**src/rtl/scr_stack_unit_pkg.sv**
```systemverilog
`default_nettype none
// ============================================================================
// Module   : scr_stack_unit_pkg
// Brief    : Shared types and default widths for the scratch/stack unit.
// Revision : 1.0  initial release
// ============================================================================
package scr_stack_unit_pkg;

    localparam int unsigned c_ADDR_W_DEF = 8;
    localparam int unsigned c_DATA_W_DEF = 10;

    typedef enum logic [1:0] {
        ST_CLEAR  = 2'd0,
        ST_IDLE   = 2'd1,
        ST_ACCESS = 2'd2
    } state_e;

endpackage
`default_nettype wire

```
**src/rtl/scr_stack_unit_ram.sv**
```systemverilog
`default_nettype none
// ============================================================================
// Module   : scr_ram
// Brief    : Single-port scratch array, synchronous write and registered read.
// Revision : 1.0  initial release
// ============================================================================
module scr_ram #(
    parameter int ADDR_W = 8,
    parameter int DATA_W = 10
) (
    input  logic              clk_i,
    input  logic              we_i,
    input  logic              re_i,
    input  logic [ADDR_W-1:0] addr_i,
    input  logic [DATA_W-1:0] wdata_i,
    output logic [DATA_W-1:0] rdata_o
);

    logic [DATA_W-1:0] mem_q [0:(1<<ADDR_W)-1];
    logic [DATA_W-1:0] rdata_q;

    // Read register only loads on a read, so it holds between reads.
    always_ff @(posedge clk_i) begin
        if (we_i) begin
            mem_q[addr_i] <= wdata_i;
        end else if (re_i) begin
            rdata_q <= mem_q[addr_i];
        end
    end

    assign rdata_o = rdata_q;

endmodule
`default_nettype wire

```
**src/rtl/scr_stack_unit.sv**
```systemverilog
`default_nettype none
// ============================================================================
// Module   : scr_stack_unit
// Brief    : Scratch memory with power-up clear sequence plus stack pointer.
// Revision : 1.0  initial release
// ============================================================================
module scr_stack_unit
    import scr_stack_unit_pkg::*;
#(
    parameter int ADDR_W = c_ADDR_W_DEF,
    parameter int DATA_W = c_DATA_W_DEF
) (
    input  logic              CLK,
    input  logic              RST,
    input  logic [ADDR_W-1:0] SCR_ADDR,
    input  logic [DATA_W-1:0] SCR_DIN,
    input  logic              SCR_REQ,
    input  logic              SCR_WE,
    input  logic              SP_LD,
    input  logic              SP_INCR,
    input  logic              SP_DECR,
    input  logic [ADDR_W-1:0] SP_DIN,
    output logic [DATA_W-1:0] SCR_DOUT,
    output logic              SCR_ACK,
    output logic              SCR_RDY,
    output logic [ADDR_W-1:0] SP_OUT,
    output logic [ADDR_W-1:0] SP_M1,
    output logic              SP_WRAP
);

    localparam logic [ADDR_W-1:0] c_ADDR_MAX = {ADDR_W{1'b1}};

    state_e            state_q,   state_d;
    logic [ADDR_W-1:0] clr_cnt_q, clr_cnt_d;
    logic [ADDR_W-1:0] addr_q,    addr_d;
    logic [DATA_W-1:0] din_q,     din_d;
    logic              we_q,      we_d;
    logic              rd_seen_q, rd_seen_d;
    logic [ADDR_W-1:0] sp_q,      sp_d;
    logic              wrap_q,    wrap_d;

    logic              ram_we;
    logic              ram_re;
    logic [ADDR_W-1:0] ram_addr;
    logic [DATA_W-1:0] ram_wdata;
    logic [DATA_W-1:0] ram_rdata;

    always_ff @(posedge CLK or posedge RST) begin
        if (RST) begin
            state_q   <= ST_CLEAR;
            clr_cnt_q <= '0;
            addr_q    <= '0;
            din_q     <= '0;
            we_q      <= 1'b0;
            rd_seen_q <= 1'b0;
            sp_q      <= '0;
            wrap_q    <= 1'b0;
        end else begin
            state_q   <= state_d;
            clr_cnt_q <= clr_cnt_d;
            addr_q    <= addr_d;
            din_q     <= din_d;
            we_q      <= we_d;
            rd_seen_q <= rd_seen_d;
            sp_q      <= sp_d;
            wrap_q    <= wrap_d;
        end
    end

    // Reads sample the array at the accept edge so data is valid with ACK;
    // writes commit during ACCESS from the latched copy.
    always_comb begin
        state_d   = state_q;
        clr_cnt_d = clr_cnt_q;
        addr_d    = addr_q;
        din_d     = din_q;
        we_d      = we_q;
        rd_seen_d = rd_seen_q;
        ram_we    = 1'b0;
        ram_re    = 1'b0;
        ram_addr  = SCR_ADDR;
        ram_wdata = din_q;
        SCR_RDY   = 1'b0;
        SCR_ACK   = 1'b0;
        case (state_q)
            ST_CLEAR: begin
                ram_we    = 1'b1;
                ram_addr  = clr_cnt_q;
                ram_wdata = '0;
                clr_cnt_d = clr_cnt_q + 1'b1;
                if (clr_cnt_q == c_ADDR_MAX) begin
                    state_d = ST_IDLE;
                end
            end
            ST_IDLE: begin
                SCR_RDY = 1'b1;
                if (SCR_REQ) begin
                    addr_d  = SCR_ADDR;
                    din_d   = SCR_DIN;
                    we_d    = SCR_WE;
                    ram_re  = ~SCR_WE;
                    state_d = ST_ACCESS;
                    if (!SCR_WE) begin
                        rd_seen_d = 1'b1;
                    end
                end
            end
            ST_ACCESS: begin
                SCR_ACK  = 1'b1;
                ram_addr = addr_q;
                ram_we   = we_q;
                state_d  = ST_IDLE;
            end
            default: begin
                state_d = ST_CLEAR;
            end
        endcase
    end

    always_comb begin
        sp_d   = sp_q;
        wrap_d = wrap_q;
        if (SP_LD) begin
            sp_d   = SP_DIN;
            wrap_d = 1'b0;
        end else if (SP_INCR && !SP_DECR) begin
            sp_d = sp_q + 1'b1;
            if (sp_q == c_ADDR_MAX) begin
                wrap_d = 1'b1;
            end
        end else if (SP_DECR && !SP_INCR) begin
            sp_d = sp_q - 1'b1;
            if (sp_q == '0) begin
                wrap_d = 1'b1;
            end
        end
    end

    scr_ram #(
        .ADDR_W (ADDR_W),
        .DATA_W (DATA_W)
    ) u_scr_ram (
        .clk_i   (CLK),
        .we_i    (ram_we),
        .re_i    (ram_re),
        .addr_i  (ram_addr),
        .wdata_i (ram_wdata),
        .rdata_o (ram_rdata)
    );

    // Read register has no reset; mask it until the first read after reset.
    assign SCR_DOUT = rd_seen_q ? ram_rdata : '0;
    assign SP_OUT   = sp_q;
    assign SP_M1    = sp_q - 1'b1;
    assign SP_WRAP  = wrap_q;

endmodule
`default_nettype wire

```
**config.mk**
```make
export PLATFORM = ihp-sg13g2
export DESIGN_NAME = scr_stack_unit
export DESIGN_NICKNAME = d
export VERILOG_FILES = /design/src/rtl/scr_stack_unit_pkg.sv /design/src/rtl/scr_stack_unit_ram.sv /design/src/rtl/scr_stack_unit.sv
export SDC_FILE = /design/constraint.sdc
export NUM_CORES = 2
export LEC_CHECK = 0
export BUFFER_PORTS_ARGS = -buffer_cell sg13g2_buf_2
export CORE_UTILIZATION = 35
export DETAILED_ROUTE_END_ITERATION = 10
export GPL_TIMING_DRIVEN = 0
export PLACE_DENSITY = 0.49
export SLEW_MARGIN = 20
export SYNTH_ARGS = -nofsm -noshare
export SYNTH_HDL_FRONTEND = slang
export SYNTH_SLANG_ARGS = --single-unit
```
**constraint.sdc**
```tcl
create_clock -name CLK -period 1.9 [get_ports CLK]
set_input_delay 0.285 -clock CLK [delete_from_list [all_inputs] [get_ports CLK]]
set_output_delay 0.285 -clock CLK [all_outputs]
set_load 0.05 [all_outputs]
```
Word-level counts from Yosys, hierarchy flattened
Memory sizes are Yosys's and may differ from the RTL's. A register that Yosys moved wholly into a read port is not among the register bits.
Cells that the tools add are included.
{"block": "classes", "n_bitwise": 2, "n_reduce_logical": 13, "muxes": 21, "n_addsub": 3, "eq_ne": 7}
{"operator": "two-way mux 8 bit", "count": 3}
{"operator": "two-way mux 10 bit", "count": 2}
{"operator": "adder 8 x 1 -> 8 bit, second input constant", "count": 2}
{"operator": "== test 8 bit, second input constant", "count": 2}
{"operator": "case mux 8 bit (2 select lines)", "count": 1}
{"operator": "two-way mux 1 bit", "count": 11}
{"operator": "logical NOT 8 bit", "count": 1}
{"operator": "subtractor 8 x 1 -> 8 bit, second input constant", "count": 1}
{"operator": "case mux 2 bit (3 select lines)", "count": 1}
{"operator": "AND reduction 2 bit", "count": 3}
{"operator": "AND reduction 3 bit", "count": 2}
{"operator": "nonzero test 3 bit", "count": 2}
{"operator": "two-way mux 2 bit", "count": 2}
{"operator": "inequality test 2 bit, second input constant", "count": 2}
{"operator": "inequality test 3 x 2 -> 1 bit, second input constant", "count": 1}
{"operator": "== test 2 x 1 -> 1 bit, second input constant", "count": 1}
{"operator": "== test 2 bit, second input constant", "count": 1}
{"operator": "logical AND 1 bit", "count": 2}
{"operator": "logical NOT 1 bit", "count": 2}
{"operator": "logical NOT 2 bit", "count": 1}
{"operator": "NOT 1 bit", "count": 2}
{"operator": "case mux 1 bit (2 select lines)", "count": 1}
{"block": "totals", "ff_bits": 39, "elab_cells": 55, "ramBits": 2560, "n_memories": 1}
{"name": "u_scr_ram.mem_q", "words": 256, "word_bits": 10, "read_ports": 1, "rd_clocked_by_memory_dff": 1, "write_ports": 1, "line": "scr_stack_unit_ram.sv:19", "text": "logic [DATA_W-1:0] mem_q [0:(1<<ADDR_W)-1];"}

Longest topological paths before layout
{"block": "logic_depth", "ltp_word": 5, "ltp_mapped": 15}

Cells and area by module
A second synthesis with hierarchy kept.
{"block": "hier_totals", "cells_unflattened": 8122, "hier_area_um2": 223191.5}
{"mod": "scr_ram", "cells_per_inst": 7885, "seq_area_each_um2": 125901.2, "area_per_inst_um2": 219198.1, "n_inst": 1}
{"mod": "scr_stack_unit", "cells_per_inst": 237, "seq_area_each_um2": 1910.6, "area_per_inst_um2": 3993.4, "n_inst": 1}

Worst setup path before layout
No wires, ideal clock.
{"block": "synth_path", "path_kind": "reg2reg", "from": "register state_q[1]", "to": "register u_scr_ram.rdata_q[8] (netlist: u_scr_ram.rdata_o[8]), read port of u_scr_ram.mem_q", "path_buffers": 5, "path_slack_ns": 0.031, "setup_ns": 0.125, "arrival_time_ns": 1.745, "stages_incl_launch_ff": 14, "t_required_ns": 1.775, "synth_period_minus_slack_ns": 1.869, "cell_sequence": "dfrbpq_1 -> buf_16 -> mux2_1 -> buf_8 -> o21ai_1 -> buf_8 -> buf_8 -> buf_4 -> mux4_1 -> nand3_1 -> and4_1 -> nand4_1 -> nor4_2 -> a21oi_1"}
{"block": "synth_via", "elab_chain_cells": 4}
{"item": "start, declared", "line": "scr_stack_unit.sv:33", "text": "state_e state_q, state_d;"}
{"item": "start signal, assigned", "line": "scr_stack_unit.sv:59", "text": "state_q <= state_d;"}
{"item": "== test 2 bit or logical NOT 2 bit (tied branches)", "line": "scr_stack_unit.sv:85", "text": "case (state_q)"}
{"item": "case mux 1 bit (2 select lines)", "line": "scr_stack_unit.sv:85"}
{"item": "NOT 1 bit (no line)"}
{"item": "AND reduction 2 bit (no line)"}
{"item": "end, declared", "line": "scr_stack_unit_ram.sv:20", "text": "logic [DATA_W-1:0] rdata_q;"}
Parallel ways exist; a longest one is shown, timed or not.
A chain may end at the register's enable or synchronous reset.

Final worst setup path
{"block": "layout_path", "from": "register state_q[1]", "to": "register u_scr_ram.rdata_q[5] (netlist: u_scr_ram.rdata_o[5]), read port of u_scr_ram.mem_q"}
The elaborated chain is that of the path after synthesis.

==> results.md <==
- Status: complete, but fails checks
- Failing checks: max-fanout violations, negative setup slack
- Mapped Avg Cell Area: 25.62 µm²
- Synth top area share: 56.35%
- Mux contribution to synthesized area: 29.06%
- # rows: 212
- Max-fanout violation count: 16
- Pin count of the biggest net entering global routing: 17
- Sw Share: 37.20%
- Initial Util: 35.18%
- Initial antenna violation count: 114
- DRC viols: 0
- DP Cell Count: 12370
- GRT overflow: 0
- WP data arrival: 4.06 ns
- Wirelength, routed: 1106000 µm
- Post-DRT Antenna Nets: 0
- Overall Global Routing Usage: 19.40%
- Setup violations, final: 2581
- Nets: 13240
- Peak supply drop: 39.74 mV
- CTS tree: done
- Tapcells: 0
- Syn-to-layout area delta: 28.43%
- CP endpoint kind: register
- Yosys warns: 1
- CTS H-tree lvls: 6
- Vias per cell: 7.314
- Switching power of the nets: 100.7 mW
- CTS clock-pin slew for the worst setup and hold paths: 0.02 ns
- Non-Filler Instances: 13350
- Pleak: 24400 nW
- Hpwl dp: 878900 µm
- Min-Delay Path Class: input port to register
- CP max FO: 8
- DR WL/cell: 82.79 µm
- Main area contributors after synthesis: dfrbpq_1, mux2_1, mux4_1, buf_8, buf_4
- Metal2 wire length: 441500 µm
- Register bit total from synthesis: 2609
- Worst Skew: 0.02880 ns
- Final hold vios: 0
- Pins over their slew limit: 0
- Flop pwr share: 33.6%
- Synth Flop Type: dfrbpq_1
- Max Freq: 273.7 MHz
- Gate Count Post-Synth: 8854
- Design Area, Final: 291300 µm²
- Root Buffer: buf_16
- DRT Pass-1 Iters: 5
- Cts bufs inserted: 396
- Sequential share of the synthesized area: 56.35%
- Clock share of power: 19.8%
- Vias in the first global route: 89620
- Core ar.: 644700 µm²
- Layout cell share with drive strength beyond 1: 14.51%
- Clock buffer depth: 4
- Largest family of logic cells by synthesized area: multiplexers
- Setup crit start kind: register
- Synth Cell Area: 226800 µm²
- Comb pwr share: 46.5%
- Fin util: 45.18%
- Die width: 840.0 µm
- Metal3 wire length: 491600 µm
- Crit Path Category: register to register
- Post-synth top area cell: dfrbpq_1
- IO buf count: 57
- RSZ-0062 raised after global routing: true
- Drt initial violations: 13640
- Crit share post-route: 192.3%
- Worst Tran Pin Value: 1.071 ns
- Power Density: 929.7 nW/µm²
- Placed Instance Area: 253100 µm²
- Metal4 WL: 141900 µm
- Die area: 705600 µm²
- Routability cong.: 0.6271
- PnR worst setup slack: -1.754 ns
- Top post-synthesis cells by count: mux2_1, dfrbpq_1, nand2_1
- Max_cap viols: 0
- Worst skew pair latency: 0.54 ns
- Vias: 97670
- Crit path required time: 2.30 ns
- I/O pin count: 62
- Internal power: 170.0 mW
- Count leader, synth: mux2_1
- Min cycle time layout: 3.654 ns
- Post-synthesis xor/xnor area fraction: 0.1408%
- CTS sink cnt: 2609
- Unique masters post-synth: 37
- Die H: 840.0 µm
- First-pass GRT wire length: 1327000 µm
- Post-synthesis compound-gate area fraction: 2.707%
- Post-synthesis simple-gate area fraction: 5.339%
- Relative slew slack: 57.30%
## cells by family (layout without fill, tap and decap cells)
logic type / after synthesis / in the layout
AO/OA/AOI/OAI: 607 / 607
flip-flops: 2609 / 2609
AND/OR/NAND/NOR: 1461 / 1461
multiplexers: 3114 / 3114
buffers and inverters: 1040 / 2881
other: 1 / 2659
XOR/XNOR: 22 / 22
## timing repair
item,in CTS,in global routing
hold buffers,36,0
resized for setup,1108,412
endpoints found under the hold margin,28,0
pin swaps,138,100
endpoints found under the setup margin,2590,2585
setup buffers,211,206
## sequential cells by signal (all words and copies together) (netlist names)
signal	flops
u_scr_ram.mem_q	2560
din_q	10
u_scr_ram.rdata_o	10
SP_OUT	8
addr_q	8
clr_cnt_q	8
state_q	2
SP_WRAP	1
rd_seen_q	1
we_q	1
## power groups by stage
| stage | sequential [mW] | clock (mW) | combinational [mW] |
|---|---|---|---|
| floorplan | 90.0 | 0 | 43.2 |
| global placement | 91.1 | 0 | 90.7 |
| detailed placement | 91.5 | 0 | 106 |
| CTS | 90.9 | 52.9 | 118 |
| global route | 91.5 | 55.0 | 126 |
| finish | 91.1 | 53.8 | 126 |
## layer usage
layer,vias up,GRT usage (%),share of wire [%]
Metal1,40970,-,-
Metal4,1136,6.247,13
Metal5,-,1.555,2.8
Metal2,48360,38.83,40
Metal3,7194,31.83,44
## critical path, stage by stage, from the launching register on
cell and delay [ns]:
dfrbpq_2 0.20, buf_16 0.08, buf_8 0.07, mux2_1 0.16
buf_1 0.08, buf_1 0.07, buf_1 0.07, buf_1 0.06
buf_1 0.06, o21ai_1 0.10, buf_4 0.15, buf_8 0.09
buf_4 0.13, nand4_1 0.32, buf_2 0.18, nor2_2 0.08
nand4_1 0.63, o21ai_1 0.51, or4_1 0.22, nor4_2 0.11
a21oi_1 0.11
## path summary, 6_finish.rpt
kind / endpoint / slack [ns] / depth (start not counted) / start
worst min-delay path: din_q[7] / 0.23 / 5 / SCR_REQ
worst max-delay path: u_scr_ram.rdata_o[5] / -1.75 / 20 / state_q[1]
worst max register to register: u_scr_ram.rdata_o[5] / -1.75 / 20 / state_q[1]
worst min register to register: SP_WRAP / 0.30 / 2 / SP_WRAP
min in group asynchronous: SP_OUT[3] / 0.83 / 3 / RST
max in group asynchronous: clr_cnt_q[7] / 0.24 / 6 / RST
## per-stage QoR
stage	hold WS (ns)	TNS, ns	worst slack, ns	power, mW
finish	0.2268	-2204.50	-1.754	270.8
global route	0.03079	-2509.42	-1.751	272.5
CTS	0.004199	-2405.07	-1.700	261.8
detailed placement	0.2881	-3987.77	-4.723	197.2
global placement	0.2852	-1281.77	-2.794	181.8
floorplan	0.2685	0	0.03094	133.2
## final cells by class
| type | count | area [µm²] |
|---|---|---|
| fillers | 35960 | 353400 |
| flip-flops and latches | 2609 | 127800 |
| multi-input cells | 5204 | 84940 |
| repair buffers | 1399 | 21350 |
| clock buffers | 454 | 20590 |
| tie cells | 2570 | 18650 |
| plain buffers | 988 | 17230 |
| diodes | 89 | 484.4 |
| inverters | 39 | 212.3 |
| clock inverters | 1 | 5.443 |
## placed cells by master, fill, tap and decap left out, types with 117 or more instances in the layout
cell	n
mux2_1	2635
dfrbpq_1	2608
tiehi	2570
buf_1	1030
buf_16	752
nand2_1	559
mux4_1	471
buf_8	409
buf_4	328
nor2_1	312
buf_2	286
nand3_1	249
a21oi_1	207
a22oi_1	201
o21ai_1	117
Note: power is estimated with default switching activity, not from simulation.
